### src/rtl/simplerisc_pkg.sv
// Shared SimpleRisc definitions: opcodes, immediate modifiers, instruction field
// slicing and the issue-entry layout used by the operand/issue stage.
package simplerisc_pkg;

  localparam int XLEN  = 32;
  localparam int NREGS = 16;

  localparam logic [4:0] OP_ADD = 5'd0;
  localparam logic [4:0] OP_SUB = 5'd1;
  localparam logic [4:0] OP_MUL = 5'd2;
  localparam logic [4:0] OP_DIV = 5'd3;
  localparam logic [4:0] OP_MOD = 5'd4;
  localparam logic [4:0] OP_CMP = 5'd5;
  localparam logic [4:0] OP_AND = 5'd6;
  localparam logic [4:0] OP_OR  = 5'd7;
  localparam logic [4:0] OP_NOT = 5'd8;
  localparam logic [4:0] OP_MOV = 5'd9;
  localparam logic [4:0] OP_LSL = 5'd10;
  localparam logic [4:0] OP_LSR = 5'd11;
  localparam logic [4:0] OP_ASR = 5'd12;
  localparam logic [4:0] OP_NOP = 5'd13;
  localparam logic [4:0] OP_LD  = 5'd14;
  localparam logic [4:0] OP_ST  = 5'd15;
  localparam logic [4:0] OP_BEQ = 5'd16;
  localparam logic [4:0] OP_BGT = 5'd17;
  localparam logic [4:0] OP_B   = 5'd18;
  localparam logic [4:0] OP_CALL = 5'd19;
  localparam logic [4:0] OP_RET = 5'd20;

  localparam logic [1:0] MOD_DEF = 2'b00;
  localparam logic [1:0] MOD_U   = 2'b01;
  localparam logic [1:0] MOD_H   = 2'b10;

  localparam logic [4:0] ALU_ADD = 5'd0;

  typedef struct packed {
    logic [XLEN-1:0] op1;
    logic [XLEN-1:0] op2;
    logic [XLEN-1:0] immx;
    logic            is_imm;
    logic [4:0]      alu;
    logic [XLEN-1:0] store_data;
    logic [3:0]      rd;
    logic            writes;
  } issue_entry_t;

  function automatic logic [4:0] f_opc(input logic [31:0] inst);
    return inst[31:27];
  endfunction

  function automatic logic f_ibit(input logic [31:0] inst);
    return inst[26];
  endfunction

  function automatic logic [3:0] f_rd(input logic [31:0] inst);
    return inst[25:22];
  endfunction

  function automatic logic [3:0] f_rs1(input logic [31:0] inst);
    return inst[21:18];
  endfunction

  function automatic logic [3:0] f_rs2(input logic [31:0] inst);
    return inst[17:14];
  endfunction

  // mod 11 is treated like the default signed form.
  function automatic logic [XLEN-1:0] f_immx(input logic [31:0] inst);
    logic [15:0] imm16;
    logic [XLEN-1:0] res;
    imm16 = inst[15:0];
    case (inst[17:16])
      MOD_U:   res = {16'h0000, imm16};
      MOD_H:   res = {imm16, 16'h0000};
      default: res = {{16{imm16[15]}}, imm16};
    endcase
    return res;
  endfunction

endpackage

### src/rtl/simplerisc_regfile.sv
// 16x32 register file with three asynchronous read ports and one write port;
// reads of the register being written this cycle see the incoming data.
module simplerisc_regfile
  import simplerisc_pkg::*;
(
  input  logic            clk,
  input  logic            rst_n,
  input  logic            we_i,
  input  logic [3:0]      waddr_i,
  input  logic [XLEN-1:0] wdata_i,
  input  logic [3:0]      raddr0_i,
  input  logic [3:0]      raddr1_i,
  input  logic [3:0]      raddr2_i,
  output logic [XLEN-1:0] rdata0_o,
  output logic [XLEN-1:0] rdata1_o,
  output logic [XLEN-1:0] rdata2_o
);

  logic [XLEN-1:0] mem_q [NREGS];

  // Storage update: clear everything on reset, otherwise take the writeback.
  always_ff @(posedge clk or negedge rst_n) begin
    if (!rst_n) begin
      for (int i = 0; i < NREGS; i++) begin
        mem_q[i] <= '0;
      end
    end else if (we_i) begin
      mem_q[waddr_i] <= wdata_i;
    end
  end

  assign rdata0_o = (we_i && (waddr_i == raddr0_i)) ? wdata_i : mem_q[raddr0_i];
  assign rdata1_o = (we_i && (waddr_i == raddr1_i)) ? wdata_i : mem_q[raddr1_i];
  assign rdata2_o = (we_i && (waddr_i == raddr2_i)) ? wdata_i : mem_q[raddr2_i];

endmodule

### src/rtl/operand_issue_unit.sv
// SimpleRisc decode/operand-fetch stage: reads operands, builds the immediate,
// stalls on scoreboard hazards and issues into a one-entry register toward EX.
module operand_issue_unit
  import simplerisc_pkg::*;
(
  input  logic            clk,
  input  logic            rst_n,
  input  logic            instValid,
  input  logic [31:0]     inst,
  output logic            instReady,
  input  logic            flush,
  input  logic            wbEn,
  input  logic [3:0]      wbRd,
  input  logic [XLEN-1:0] wbData,
  output logic [XLEN-1:0] op1,
  output logic [XLEN-1:0] op2,
  output logic [XLEN-1:0] immx,
  output logic            isImmediate,
  output logic [4:0]      aluSignals,
  output logic [XLEN-1:0] storeData,
  output logic [3:0]      issueRd,
  output logic            issueWrites,
  output logic            issueValid,
  input  logic            issueReady
);

  logic [4:0]      opc_s;
  logic            ibit_s;
  logic [3:0]      rd_s, rs1_s, rs2_s;
  logic [XLEN-1:0] rs1_val_s, rs2_val_s, rd_val_s;
  logic            is_alu_s, is_ld_s, is_st_s, issuable_s, writes_s;
  logic            use_rs1_s, use_rs2_s;
  logic            busy_rs1_s, busy_rs2_s, busy_rd_s, hazard_s, accept_s;
  logic [NREGS-1:0] pending_q, pending_d, set_mask_s, clr_mask_s;
  issue_entry_t    entry_q, entry_d, new_entry_s;
  logic            valid_q, valid_d;

  assign opc_s  = f_opc(inst);
  assign ibit_s = f_ibit(inst);
  assign rd_s   = f_rd(inst);
  assign rs1_s  = f_rs1(inst);
  assign rs2_s  = f_rs2(inst);

  simplerisc_regfile u_regfile (
    .clk      (clk),
    .rst_n    (rst_n),
    .we_i     (wbEn),
    .waddr_i  (wbRd),
    .wdata_i  (wbData),
    .raddr0_i (rs1_s),
    .raddr1_i (rs2_s),
    .raddr2_i (rd_s),
    .rdata0_o (rs1_val_s),
    .rdata1_o (rs2_val_s),
    .rdata2_o (rd_val_s)
  );

  assign is_alu_s   = (opc_s <= OP_ASR);
  assign is_ld_s    = (opc_s == OP_LD);
  assign is_st_s    = (opc_s == OP_ST);
  assign issuable_s = is_alu_s | is_ld_s | is_st_s;
  assign writes_s   = (is_alu_s & (opc_s != OP_CMP)) | is_ld_s;
  assign use_rs1_s  = (is_alu_s & (opc_s != OP_MOV) & (opc_s != OP_NOT)) | is_ld_s | is_st_s;
  assign use_rs2_s  = issuable_s & ~ibit_s;

  // A pending register being written back this cycle no longer blocks.
  assign busy_rs1_s = pending_q[rs1_s] & ~(wbEn & (wbRd == rs1_s));
  assign busy_rs2_s = pending_q[rs2_s] & ~(wbEn & (wbRd == rs2_s));
  assign busy_rd_s  = pending_q[rd_s]  & ~(wbEn & (wbRd == rd_s));

  assign hazard_s = issuable_s & ((use_rs1_s & busy_rs1_s) | (use_rs2_s & busy_rs2_s) |
                                  ((is_st_s | writes_s) & busy_rd_s));
  assign accept_s  = instValid & ~flush & ~hazard_s & (~valid_q | issueReady);
  assign instReady = accept_s;

  // Operand set for the instruction currently offered by fetch.
  always_comb begin
    new_entry_s            = '0;
    new_entry_s.op1        = rs1_val_s;
    new_entry_s.op2        = rs2_val_s;
    new_entry_s.immx       = f_immx(inst);
    new_entry_s.is_imm     = is_alu_s ? ibit_s : 1'b1;
    new_entry_s.alu        = is_alu_s ? opc_s : ALU_ADD;
    new_entry_s.store_data = is_st_s ? rd_val_s : '0;
    new_entry_s.rd         = rd_s;
    new_entry_s.writes     = writes_s;
  end

  // Next state of the output entry; flush wins over any load or drain.
  always_comb begin
    entry_d = entry_q;
    valid_d = valid_q;
    if (flush) begin
      valid_d = 1'b0;
    end else if (accept_s && issuable_s) begin
      entry_d = new_entry_s;
      valid_d = 1'b1;
    end else if (issueReady) begin
      valid_d = 1'b0;
    end else begin
      valid_d = valid_q;
    end
  end

  // Scoreboard next state; the set mask is applied last so set beats clear.
  always_comb begin
    set_mask_s = (accept_s && issuable_s && writes_s) ? (NREGS'(1) << rd_s) : '0;
    clr_mask_s = (wbEn ? (NREGS'(1) << wbRd) : '0) |
                 ((flush && valid_q && entry_q.writes) ? (NREGS'(1) << entry_q.rd) : '0);
    pending_d  = (pending_q & ~clr_mask_s) | set_mask_s;
  end

  // State registers.
  always_ff @(posedge clk or negedge rst_n) begin
    if (!rst_n) begin
      entry_q   <= '0;
      valid_q   <= 1'b0;
      pending_q <= '0;
    end else begin
      entry_q   <= entry_d;
      valid_q   <= valid_d;
      pending_q <= pending_d;
    end
  end

  assign op1         = entry_q.op1;
  assign op2         = entry_q.op2;
  assign immx        = entry_q.immx;
  assign isImmediate = entry_q.is_imm;
  assign aluSignals  = entry_q.alu;
  assign storeData   = entry_q.store_data;
  assign issueRd     = entry_q.rd;
  assign issueWrites = entry_q.writes;
  assign issueValid  = valid_q;

endmodule

### config.mk
export PLATFORM = ihp-sg13g2
export DESIGN_NAME = operand_issue_unit
export DESIGN_NICKNAME = d
export VERILOG_FILES = /design/src/rtl/simplerisc_pkg.sv /design/src/rtl/simplerisc_regfile.sv /design/src/rtl/operand_issue_unit.sv
export SDC_FILE = /design/constraint.sdc
export NUM_CORES = 1
export LEC_CHECK = 0
export BUFFER_PORTS_ARGS = -buffer_cell sg13g2_buf_4
export CAP_MARGIN = 20
export CORE_ASPECT_RATIO = 1.2
export CORE_UTILIZATION = 45
export CTS_CLUSTER_SIZE = 8
export DETAILED_ROUTE_END_ITERATION = 6
export GPL_ROUTABILITY_DRIVEN = 0
export PLACE_DENSITY = 0.66
export SLEW_MARGIN = 20
export SYNTH_ARGS = -nofsm -noshare
export SYNTH_HDL_FRONTEND = slang
export SYNTH_SLANG_ARGS = --single-unit
### constraint.sdc
create_clock -name clk -period 1.75 [get_ports clk]
set_clock_uncertainty 0.2 [all_clocks]
set_input_delay 0.35 -clock clk [delete_from_list [all_inputs] [get_ports clk]]
set_output_delay 0.35 -clock clk [all_outputs]
set_load 0.005 [all_outputs]
## Word-level counts from Yosys, hierarchy flattened

Index checks and enable logic that the tools add are counted.

| storage, ports and cells | value |
|---|---|
| flip-flop bits (word level) | 668 |
| input port bits | 74 |
| logic and storage cells | 130 |

| operators by class | value |
|---|---|
| magnitude comparators | 9 |
| equality and inequality tests | 10 |
| shift-type cells | 3 |
| multiplexer cells | 31 |
| bitwise operators | 41 |
| reduce and logical (&&, ||, !) cells | 10 |

Operators with widths:

| kind | count |
|---|---|
| 512-bit bitwise mux | 1 |
| 32-bit binary-select mux with 4-bit select | 3 |
| 32-bit 2-to-1 mux | 11 |
| 32-bit demux with 4-bit select | 1 |
| 32-bit one-hot mux with 2 select lines | 1 |
| 16-bit 2-to-1 mux | 3 |
| 1-bit by 4-bit << shifter with 16-bit output (first input constant) | 3 |
| 16-bit OR | 2 |
| 5-bit greater-or-equal comparator (second input constant) | 4 |
| 4-bit inverter with 5-bit output | 4 |
| 1-bit AND | 17 |
| 16-bit AND | 1 |
| 16-bit inverter | 1 |
| 4-bit by 5-bit less-than comparator with 1-bit output (second input constant) | 3 |
| 1-bit binary-select mux with 4-bit select | 3 |
| 4-bit == test | 3 |
| 5-bit by 4-bit == test with 1-bit output (second input constant) | 2 |
| 5-bit by 4-bit != test with 1-bit output (second input constant) | 2 |
| 1-bit OR | 9 |
| 1-bit logical AND | 8 |
| 1-bit 2-to-1 mux | 7 |
| 1-bit inverter | 7 |
| 5-bit by 4-bit <= comparator with 1-bit output (second input constant) | 1 |
| 5-bit by 1-bit less-than comparator with 1-bit output (second input constant) | 1 |
| 6 further kinds | 6 |

## Logic depth before layout (Yosys ltp)

Gate-level depths: netlist of run 1.

| logic depth | value |
|---|---|
| word-level depth | 16 |
| depth in mapped cells | 12 |
| gate-level depth less buffers | 7 |

## Modules after synthesis

From an unflattened synthesis of run 1, not the netlist that was laid out.

| second synthesis, totals | value |
|---|---|
| cell total of the unflattened synthesis | 2500 |
| area total of the unflattened synthesis | 73630.1 um2 |

By module, submodules not included:

| module | instances | cells each | area an instance (um2) | seq. area each (um2) |
|---|---|---|---|---|
| simplerisc_regfile | 1 | 1901 | 59980.4 | 25082.3 |
| operand_issue_unit | 1 | 599 | 13649.6 | 7593.3 |

## Worst setup path after synthesis of run 1

No wires, ideal clock.

| timing | value |
|---|---|
| kind | input-to-reg |
| start | in inst[24] |
| end | reg entry_q (netlist bit issueRd[0]) |
| arrival time | 1.599 ns |
| slack | -0.172 ns |
| cell stages on the path | 11 |
| path buffers | 5 |
| path through | buf_16 mux4_1 mux2_1 mux2_1 a21oi_2 buf_8 and4_1 buf_8 buf_16 buf_16 mux2_1 |

| between the ends | value |
|---|---|
| word-level cells in the longest chain between the ends | 12 |

Ends and longest elaborated chain:

| what | RTL line | text |
|---|---|---|
| start, declared | operand_issue_unit.sv:9 | `input logic [31:0] inst,` |
| parallel branches: the longest is 3 deep, another holds 1-bit binary-select mux with 4-bit select | n/a |  |
| 1-bit AND * | operand_issue_unit.sv:69 | `assign busy_rd_s = pending_q[rd_s] & ~(wbEn & (wbRd == rd_s));` |
| 1-bit AND * | operand_issue_unit.sv:72 | `((is_st_s \| writes_s) & busy_rd_s));` |
| 1-bit OR * | operand_issue_unit.sv:71 | `assign hazard_s = issuable_s & ((use_rs1_s & busy_rs1_s) \| (use_rs2_s & busy_rs2_s) \|` |
| 1-bit AND * | operand_issue_unit.sv:71 |  |
| 1-bit inverter * | operand_issue_unit.sv:73 | `assign accept_s = instValid & ~flush & ~hazard_s & (~valid_q \| issueReady);` |
| 1-bit AND * (2 in series) | operand_issue_unit.sv:73 |  |
| 1-bit logical AND * | operand_issue_unit.sv:95 | `end else if (accept_s && issuable_s) begin` |
| 2-bit AND reduction (no line) * | n/a |  |
| end signal, assigned | operand_issue_unit.sv:120 | `entry_q <= entry_d;` |
| end, declared | operand_issue_unit.sv:35 | `issue_entry_t entry_q, entry_d, new_entry_s;` |

Every way passes the cells marked *. The select of a mux whose other input is x is not followed.
A chain may end at the register's enable or synchronous reset.

## Final worst setup path of run 1

| timing | value |
|---|---|
| start | in inst[24] |
| end | out instReady |

| between the ends | value |
|---|---|
| word-level cells in the longest chain between the ends | 10 |

Ends and longest elaborated chain:

| what | RTL line | text |
|---|---|---|
| parallel branches: the longest is 3 deep, another holds 1-bit binary-select mux with 4-bit select | n/a |  |
| 1-bit AND * | operand_issue_unit.sv:69 |  |
| 1-bit AND * | operand_issue_unit.sv:72 |  |
| 1-bit OR * | operand_issue_unit.sv:71 |  |
| 1-bit AND * | operand_issue_unit.sv:71 |  |
| 1-bit inverter * | operand_issue_unit.sv:73 |  |
| 1-bit AND * (2 in series) | operand_issue_unit.sv:73 |  |
| end, declared | operand_issue_unit.sv:10 | `output logic instReady,` |

Marks and branches as above.

==> out/metrics.yaml, run 1 <==
worst_setup_path:
  crit_arrival_ps: 1550
  worstPathCellList: "buf_4, buf_1, mux2_1, mux2_1, a21oi_2, buf_8, nand3_1, inv_4, buf_8"
  cp.required_ps: 1200
  critPathKind: "input port to primary output"
  critical-path-top-delay-family: "buffers and inverters"
  slowest_stage: "mux2_1"
  crit_path_max_incr_delay_ps: 240
  crit_buf_inv: 5
  crit_fanout: 6
  crit_path_start_kind: "input port"
  end_kind: "primary output"
layout:
  n_antenna_cell: 0
  nets: 3353
  area_growth_pct: 21.41
  utilization_pct: 55.06
  drive_gt1_share_pct: 21.19
  postLayoutCellArea_sq_um: 85640
die:
  nWellTaps: 0
  die_width_microns: 396.4
  core-area_sq_um: 155500
  core.rowCount: 114
  die_area_sq_um: 185800
  ios: 215
  die_h_microns: 468.7
  start_util_pct: 45.35
yosys:
  yosysSeqAreaShare_pct: 46.32
  ys.flop_type: "dfrbpq_1"
  ys_top_cells_by_count: "mux2_1, dfrbpq_1, mux4_1, buf_1, buf_2"
  ys_top_cells_by_area: "dfrbpq_1, mux4_1, mux2_1, buf_2, buf_1"
  synth.area.mux_share_pct: 43.22
  synth_comb_area_leader: "multiplexers"
  synth_compound_area_share_pct: 2.648
  syn-num-nets: 2620
  synthSimpleGateAreaFrac_pct: 2.333
  ys_types: 37
  ys_seq_elements: 667
  synthCells: 2546
  synth_top_area_share_pct: 46.32
  synth_area_sq_um: 70540
  yosysWarnings: 1
  yosysMostFrequentCell: "mux2_1"
  synth-xor-area-share_pct: 0.2469
  yosysTopAreaCell: "dfrbpq_1"
  post_synth.cell_area_avg_sq_um: 27.71
power_and_ir_drop:
  ir_drop_mv: 8.572
  powerDensity_nw_per_um2: 598.6
  p_total_mw: 51.27
  p_leak_nw: 5216
clock_network:
  clock_path_buffers: 3
  cts_inserted_buffers: 101
  clk_pin_slew_worst_paths_ps: 20
  tritoncts: "done"
  insertion_delay_ps: 350
  numClockSinks: 667
  cts_root_buffer: "buf_16"
  htree_levels: 4
sta:
  rsz0062_at_grt: "yes"
  post-route-min-period_ps: 2095
  timing.fmax_mhz: 477.3
  drv_fanout: 1
  fin_ws_ps: -345.2
  slew_violations: 0
  setup-tns-final_ps: -21910
  fin_crit_sh_pct: 119.7
  finalHoldViolations: 0
  tightest_slew_ps: 473.7
  finalSetupViolCount: 139
  hold_slack_ps: 87.23
  slew_headroom_pct: 81.11
drt:
  wl_metal4_mm: 8.337
  drtIter0Drc: 1942
  drc: 0
  drtPass1Iterations: 5
  dr_wl_metal3_mm: 73.66
  viasPerCell: 8.142
  vias: 26790
  wire_per_inst_microns: 51.71
  routed_wirelength_mm: 170.1
  metal2_length_mm: 88.11
  antenna_left: 0
global_route:
  grt_pass1_wl_mm: 246.3
  grt_util_all_layers_pct: 11.63
  overflow: 0
  antenna_found_initial: 0
  first_global_vias: 28090
  grt_max_degree: 17
place:
  dpl.hpwl_mm: 127.6
  post_dp_cell_area_sq_um: 78240
  port-buffer-count: 213
outcome:
  violations: "max-fanout violations, negative setup slack"
  status: "finished with violations"
run:
  cap_violations: 0
worst_hold_path:
  min_path_type: "input port to flop"
[state kept, by name, summed over array words and instances (netlist names)]
signal	cells
aluSignals	4
immx	32
isImmediate	1
issueRd	4
issueValid	1
issueWrites	1
op1	32
op2	32
pending_q	16
storeData	32
u_regfile.mem_q	512
[tightest hold or removal path, cell delays in order]
cell,delay (ps)
buf_4,60
and2_1,70
mux2_1,110
[layout by cell type, fill, tap and decap left out, drive strengths merged]
| master | synthesis | routed |
|---|---|---|
| buf | 328 | 1025 |
| dlygate4sd3 | 0 | 47 |
| nand3 | 18 | 18 |
| nor2 | 10 | 10 |
| nand3b | 18 | 18 |
| nand4 | 8 | 8 |
| xor2 | 8 | 8 |
| nor4 | 3 | 3 |
| mux2 | 712 | 712 |
| nand2b | 7 | 7 |
| and3 | 6 | 6 |
| and4 | 1 | 1 |
| o21ai | 25 | 25 |
| a22oi | 66 | 66 |
| xnor2 | 4 | 4 |
| a21o | 47 | 47 |
| nor3 | 15 | 15 |
| mux4 | 461 | 461 |
| nand2 | 59 | 59 |
| nor2b | 10 | 10 |
| and2 | 23 | 23 |
| a21oi | 34 | 34 |
| or4 | 1 | 1 |
| dfrbpq | 667 | 667 |
| inv | 13 | 13 |
| tielo | 1 | 1 |
| a221oi | 1 | 1 |
[through the flow]
| stage | setup slack [ps] | instances |
|---|---|---|
| after floorplan | -165.1 | 2546 |
| after global placement | -468.4 | 3107 |
| after detailed placement | -465.8 | 3109 |
| after CTS | -382.8 | 3279 |
| after global routing | -496.0 | 3290 |
| final | -345.2 | 3290 |
[area by class of cell]
class / instances / area (sq um)
Inverter: 13 / 76.20
Tie cell: 1 / 7.258
Fill cell: 7479 / 69900
Sequential cell: 667 / 32700
Clock buffer: 114 / 5171
Multi-Input combinational cell: 1537 / 34180
Timing Repair Buffer: 958 / 13510
[cells by family after synthesis]
group                  after synthesis
XOR/XNOR                            12
flip-flops                         667
buffers and inverters              341
AND/OR/NAND/NOR                    179
multiplexers                      1173
other                                1
AO/OA/AOI/OAI                      173
[routing by layer]
layer / GRT usage [%] / share of wire (%) / vias to the layer above
Metal5: 0 / 0.017 / -
Metal4: 0.7741 / 4.9 / 4
Metal3: 17.93 / 43 / 926
Metal2: 28.91 / 52 / 13370
Metal1: - / - / 12490
[worst paths after layout]
| path | from | to | slack, ps | cells after the start |
|---|---|---|---|---|
| setup / recovery | inst[24] | instReady | -350 | 9 |
| hold / removal | inst[12] | immx[12] | 90 | 3 |
| setup reg to reg | pending_q[1] | storeData[1] | -220 | 13 |
| hold reg to reg | aluSignals[0] | aluSignals[0] | 110 | 2 |
| max in group asynchronous | rst_n | op1[18] | 560 | 5 |
| min in group asynchronous | rst_n | u_regfile.mem_q[493] | 260 | 2 |
[repair_timing]
item | in CTS | in global routing
resized for setup | 76 | 32
pin swaps | 1 | 12
hold buffers | 46 | 1
endpoints found under the hold margin | 88 | 1
endpoints found under the setup margin | 139 | 159
setup buffers | 11 | 15
[where the power goes]
part	internal, mW	switching, mW
registers	25.5	2.43
clock network	9.45	4.84
logic	6.11	2.97
total	41.0	10.2
Note: power is estimated with default switching activity, not from simulation.
==> run 2: changes to the inputs <==
- CORE_MARGIN: not set -> 18
- CTS_CLUSTER_SIZE: 8 -> 4
==> run 2 against run 1 <==
The flow still finishes with violations (max-fanout violations, negative setup slack). Via count rose by 1.5%. Clock power rose by 76%. Wire length rose by 2.0%. Final cell count rose by 4.1%. Core utilization rose by 3.1 points. Worst setup slack got worse by 43 ps. Die area rose by 0.47%. Total power rose by 21%.
==> out/metrics.yaml, run 2 (synthesis results as in run 1) <==
layout:
  nFillCells: 7075
  seq_area_sq_um: 32700
  layout_commonest_cell: "mux2_1"
  n_antenna_cell: 0
  drive_gt1_share_pct: 23.47
  utilization_pct: 58.12
  largest-register: "u_regfile.mem_q"
  largest_register_ffs: 512
  finalNonFillerCells: 3426
  nets: 3494
  multi_input_area_sq_um: 34180
  mostFrequentLayoutCells: "mux2_1, dfrbpq_1, mux4_1"
  area_growth_pct: 28.15
clock_network:
  tritoncts: "done"
  cts_inserted_buffers: 216
  numClockSinks: 667
  htree_levels: 5
  clk_pin_slew_worst_paths_ps: 20
  cts_root_buffer: "buf_16"
  insertion_delay_ps: 420
  clock_path_buffers: 4
die:
  die_area_sq_um: 186700
  die_h_microns: 469.7
  nWellTaps: 0
  ios: 215
  core.rowCount: 114
  start_util_pct: 45.35
  die_width_microns: 397.4
  core-area_sq_um: 155500
drt:
  wl_metal4_mm: 8.137
  drtIter0Drc: 1850
  wire_per_inst_microns: 50.65
  drtPass1Iterations: 5
  antenna_left: 0
  dr_wl_metal3_mm: 72.59
  drc: 0
  metal2_length_mm: 92.71
  routed_wirelength_mm: 173.5
  viasPerCell: 7.935
  vias: 27190
worst_setup_path:
  worst_r2r_path_depth: 11
  cp.required_ps: 1200
  crit_fanout: 4
  critPathKind: "flop to primary output"
  reg2reg_from: "pending_q[15]"
  crit_path_start_kind: "flop"
  end_kind: "primary output"
  rrSetupSlack_ps: -190
  crit_arrival_ps: 1590
  regToRegEndpoint: "immx[3]"
global_route:
  grt_util_all_layers_pct: 11.81
  grt_pass1_wl_mm: 250.5
  grt_max_degree: 17
  first_global_vias: 28310
  antenna_found_initial: 1
  overflow: 0
sta:
  setup-tns-final_ps: -19000
  tightest_slew_ps: 438.2
  post-route-min-period_ps: 2138
  finalSetupViolCount: 151
  slew_violations: 0
  fin_crit_sh_pct: 122.2
  drv_fanout: 1
  timing.fmax_mhz: 467.7
  rsz0062_at_grt: "yes"
  finalHoldViolations: 0
  slew_headroom_pct: 82.52
  hold_slack_ps: 88.40
  fin_ws_ps: -388.2
power_and_ir_drop:
  powerDensity_nw_per_um2: 687.6
  pwr-share-comb_pct: 14.7
  internal-power_mw: 50.04
  p_sw_mw: 12.12
  clkPwrFrac_pct: 40.4
  netSwitchingFraction_pct: 19.49
  p_leak_nw: 5070
  pwr-share-seq_pct: 45.0
  ir_drop_mv: 9.776
place:
  dpl.hpwl_mm: 128.4
  placed_cells: 3122
  port-buffer-count: 213
outcome:
  status: "finished with violations"
  violations: "max-fanout violations, negative setup slack"
worst_hold_path:
  hp-start: "inst[24]"
  min_path_type: "input port to flop"
  hold_path_end: "issueRd[2]"
  holdPathStages: 3
run:
  cap_violations: 0
==> run 2: cell types whose count changed in the layout (fill, tap and decap cells not counted), sizes merged <==
cell | before | now
buf | 1025 | 1153
inv | 13 | 14
dlygate4sd3 | 47 | 54
==> run 2: how the worst max path moves through the flow <==
stage | startpoint | depth (start not counted) | endpoint
6_report | pending_q[7] | 9 | instReady
5_1_grt | pending_q[15] | 9 | instReady
3_5_place_dp | inst[15] | 9 | op2[9]
2_1_floorplan | inst[20] | 11 | issueRd[0]
3_3_place_gp | inst[15] | 9 | op2[9]
4_1_cts | pending_q[15] | 9 | instReady
==> run 2: through the flow <==
| step | area (sq um) | setup slack (ps) | power, mW |
|---|---|---|---|
| after global routing | 90400 | -536.5 | 63.81 |
| after global placement | 78280 | -425.2 | 36.49 |
| final | 90400 | -388.2 | 62.16 |
| after CTS | 89790 | -426.8 | 62.08 |
| after detailed placement | 78300 | -474.2 | 36.82 |
| after floorplan | 70570 | -165.1 | 32.93 |
==> run 2: critical path, cell delays in order (launching register included) <==
cell	delay (ps)
dfrbpq_2	220
mux4_1	180
nand3b_1	90
and3_1	120
or4_1	240
buf_8	90
nand3_1	50
buf_4	100
inv_4	30
buf_4	70
==> run 2: power by group through the flow <==
stage | Sequential (mW) | Clock, mW | Combinational (mW)
2_1_floorplan | 27.0 | 0 | 5.95
3_3_place_gp | 27.8 | 0 | 8.71
3_5_place_dp | 28.0 | 0 | 8.87
4_1_cts | 27.9 | 25.1 | 9.06
5_1_grt | 28.3 | 25.9 | 9.69
6_report | 27.9 | 25.1 | 9.11
==> run 2: per-layer routing <==
metal   vias to the layer above  share of wire [%]  track usage, %
Metal5                        -              0.046               0
Metal4                       18                4.7          0.9375
Metal3                      882                 42           17.67
Metal2                    13470                 53           29.95
Metal1                    12820                  -               -
==> run 2: repair_timing <==
item	in CTS	in global routing
resized for setup	46	44
endpoints found under the setup margin	148	153
hold buffers	54	0
setup buffers	16	21
pin swaps	3	5
hold endpoints to repair	166	0
==> run 2: area by class of cell <==
class,instances,area share [%]
Inverter,13,0.08430
Multi-Input combinational cell,1537,37.81
Tie cell,1,0.008028
Timing Repair Buffer,984,14.73
Clock inverter,1,0.006021
Sequential cell,667,36.17
Clock buffer,223,11.19
==> run 3: changes to the inputs <==
- GPL_TIMING_DRIVEN: not set -> 0
==> run 3 against run 2 <==
Critical path depth increased by 2. Largest cell class unchanged. Count of clock-buffer cells in the layout did not move. Global-route usage rose by 2.4 points. Sequential power about the same. Final cell count fell by 0.70%. The flow still finishes with violations (max-fanout violations, negative setup slack). Maximum frequency about the same. Die area unchanged. Worst setup slack worse by 0.76 ps. Largest power group unchanged.
==> out/metrics.yaml, run 3 (synthesis results as in run 1) <==
outcome:
  status: "finished with violations"
  violations: "max-fanout violations, negative setup slack"
sta:
  post-route-min-period_ps: 2139
  finalHoldViolations: 0
  slew_headroom_pct: 73.97
  drv_fanout: 1
  slew_violations: 0
  fin_crit_sh_pct: 122.2
  fin_ws_ps: -389.0
  timing.fmax_mhz: 467.5
  rsz0062_at_grt: "yes"
  finalSetupViolCount: 200
  hold_slack_ps: 89.44
  setup-tns-final_ps: -40100
  tightest_slew_ps: 652.7
clock_network:
  tritoncts: "done"
  insertion_delay_ps: 420
  cts_root_buffer: "buf_16"
  numClockSinks: 667
  cts_inserted_buffers: 216
  clk_pin_slew_worst_paths_ps: 20
  htree_levels: 5
  clock_path_buffers: 4
worst_setup_path:
  rrSetupSlack_ps: -340
  regToRegEndpoint: "op1[20]"
  worst_r2r_path_depth: 14
  crit_arrival_ps: 1590
  crit_fanout: 8
  reg2reg_from: "pending_q[11]"
  cp.required_ps: 1200
  critPathKind: "input port to primary output"
  end_kind: "primary output"
  crit_path_start_kind: "input port"
drt:
  drtPass1Iterations: 5
  wl_metal4_mm: 17.28
  vias: 29330
  metal2_length_mm: 103.2
  routed_wirelength_mm: 209.9
  dr_wl_metal3_mm: 88.91
  antenna_left: 0
  drtIter0Drc: 2728
  drc: 0
  wire_per_inst_microns: 61.71
  top_layer: "Metal5"
  viasPerCell: 8.621
die:
  start_util_pct: 45.35
  ios: 215
  core-area_sq_um: 155500
  die_width_microns: 397.4
  die_h_microns: 469.7
  nWellTaps: 0
  core.rowCount: 114
  die_area_sq_um: 186700
layout:
  nFillCells: 7249
  multi_input_area_sq_um: 34170
  seq_area_sq_um: 32700
  mostFrequentLayoutCells: "mux2_1, dfrbpq_1, mux4_1"
  largest-register: "u_regfile.mem_q"
  finalNonFillerCells: 3402
  largest_register_ffs: 512
  utilization_pct: 56.82
  area_growth_pct: 25.29
  layout_commonest_cell: "mux2_1"
  drive_gt1_share_pct: 21.58
  nets: 3469
power_and_ir_drop:
  netSwitchingFraction_pct: 20.06
  p_leak_nw: 5119
  powerDensity_nw_per_um2: 706.9
  pwr-share-comb_pct: 15.1
  ir_drop_mv: 10.77
  p_sw_mw: 12.53
  pwr-share-seq_pct: 44.5
  internal-power_mw: 49.94
  p_total_mw: 62.48
  clkPwrFrac_pct: 40.4
global_route:
  overflow: 0
  grt_max_degree: 17
  first_global_vias: 29040
  grt_util_all_layers_pct: 14.24
  antenna_found_initial: 0
  grt_pass1_wl_mm: 287.9
place:
  port-buffer-count: 161
  dpl.hpwl_mm: 157.9
  placed_cells: 3084
worst_hold_path:
  hold_path_end: "op1[6]"
  min_path_type: "input port to flop"
  hp-start: "wbData[6]"
  holdPathStages: 3
run:
  cap_violations: 0
## run 3: cell types whose count changed in the layout (fill, tap and decap cells not counted), moves of 5 or more
cell | before | now
buf_1 | 372 | 421
buf_16 | 259 | 269
buf_2 | 123 | 242
buf_4 | 267 | 175
buf_8 | 132 | 26
dlygate4sd3_1 | 54 | 49
## run 3: power by group through the flow
stage | clock, mW | combinational (mW) | sequential [mW]
after floorplan | 0 | 5.95 | 27.0
after detailed placement | 0 | 9.09 | 27.8
after global routing | 25.8 | 9.93 | 28.1
after global placement | 0 | 8.70 | 28.0
final | 25.2 | 9.41 | 27.8
after CTS | 25.1 | 9.32 | 27.7
## run 3: per-layer routing
metal	GRT usage [%]	vias to the layer above
Metal1	-	12740
Metal4	1.750	63
Metal5	0.009043	-
Metal2	35.26	14910
Metal3	21.47	1620
## run 3: through the flow
stage / worst slack, ps / cell area [sq um]
6_report: -389.0 / 88380
2_1_floorplan: -165.1 / 70570
4_1_cts: -420.2 / 87780
5_1_grt: -489.4 / 88380
3_3_place_gp: -3629 / 72900
3_5_place_dp: -1719 / 75640
## run 3: critical path, stage by stage
cell     delay, ps
buf_8           70
buf_2          230
xnor2_1        150
nand4_1        130
buf_4          150
nand4_1         70
buf_4          100
nand3_1        130
buf_8          120
inv_8           20
buf_8           60
## run 3: final cells by class
class                           instances  share of cell area, %
Antenna cell                            1               0.006159
Inverter                               13                0.09443
Clock buffer                          223                  11.44
Sequential cell                       667                  37.00
Buffer                                322                  3.952
Clock inverter                          1               0.006159
Tie cell                                1               0.008212
Multi-Input combinational cell       1537                  38.67
Timing Repair Buffer                  637                  8.823
## run 3: worst max-delay path by stage
stage                             start             to  slack [ps]
after floorplan                inst[20]     issueRd[0]        -170
after global placement            rst_n    issueWrites       -3630
after detailed placement       inst[19]  storeData[11]       -1720
after CTS                 pending_q[12]      instReady        -420
after global routing      pending_q[13]      instReady        -490
final                          inst[19]      instReady        -390
## run 3: timing repair
| item | in CTS | in global routing |
|---|---|---|
| setup buffers | 22 | 33 |
| endpoints found under the hold margin | 82 | 0 |
| hold buffers | 49 | 0 |
| endpoints found under the setup margin | 365 | 281 |
| gates resized for setup | 184 | 73 |
| pin swaps | 4 | 19 |
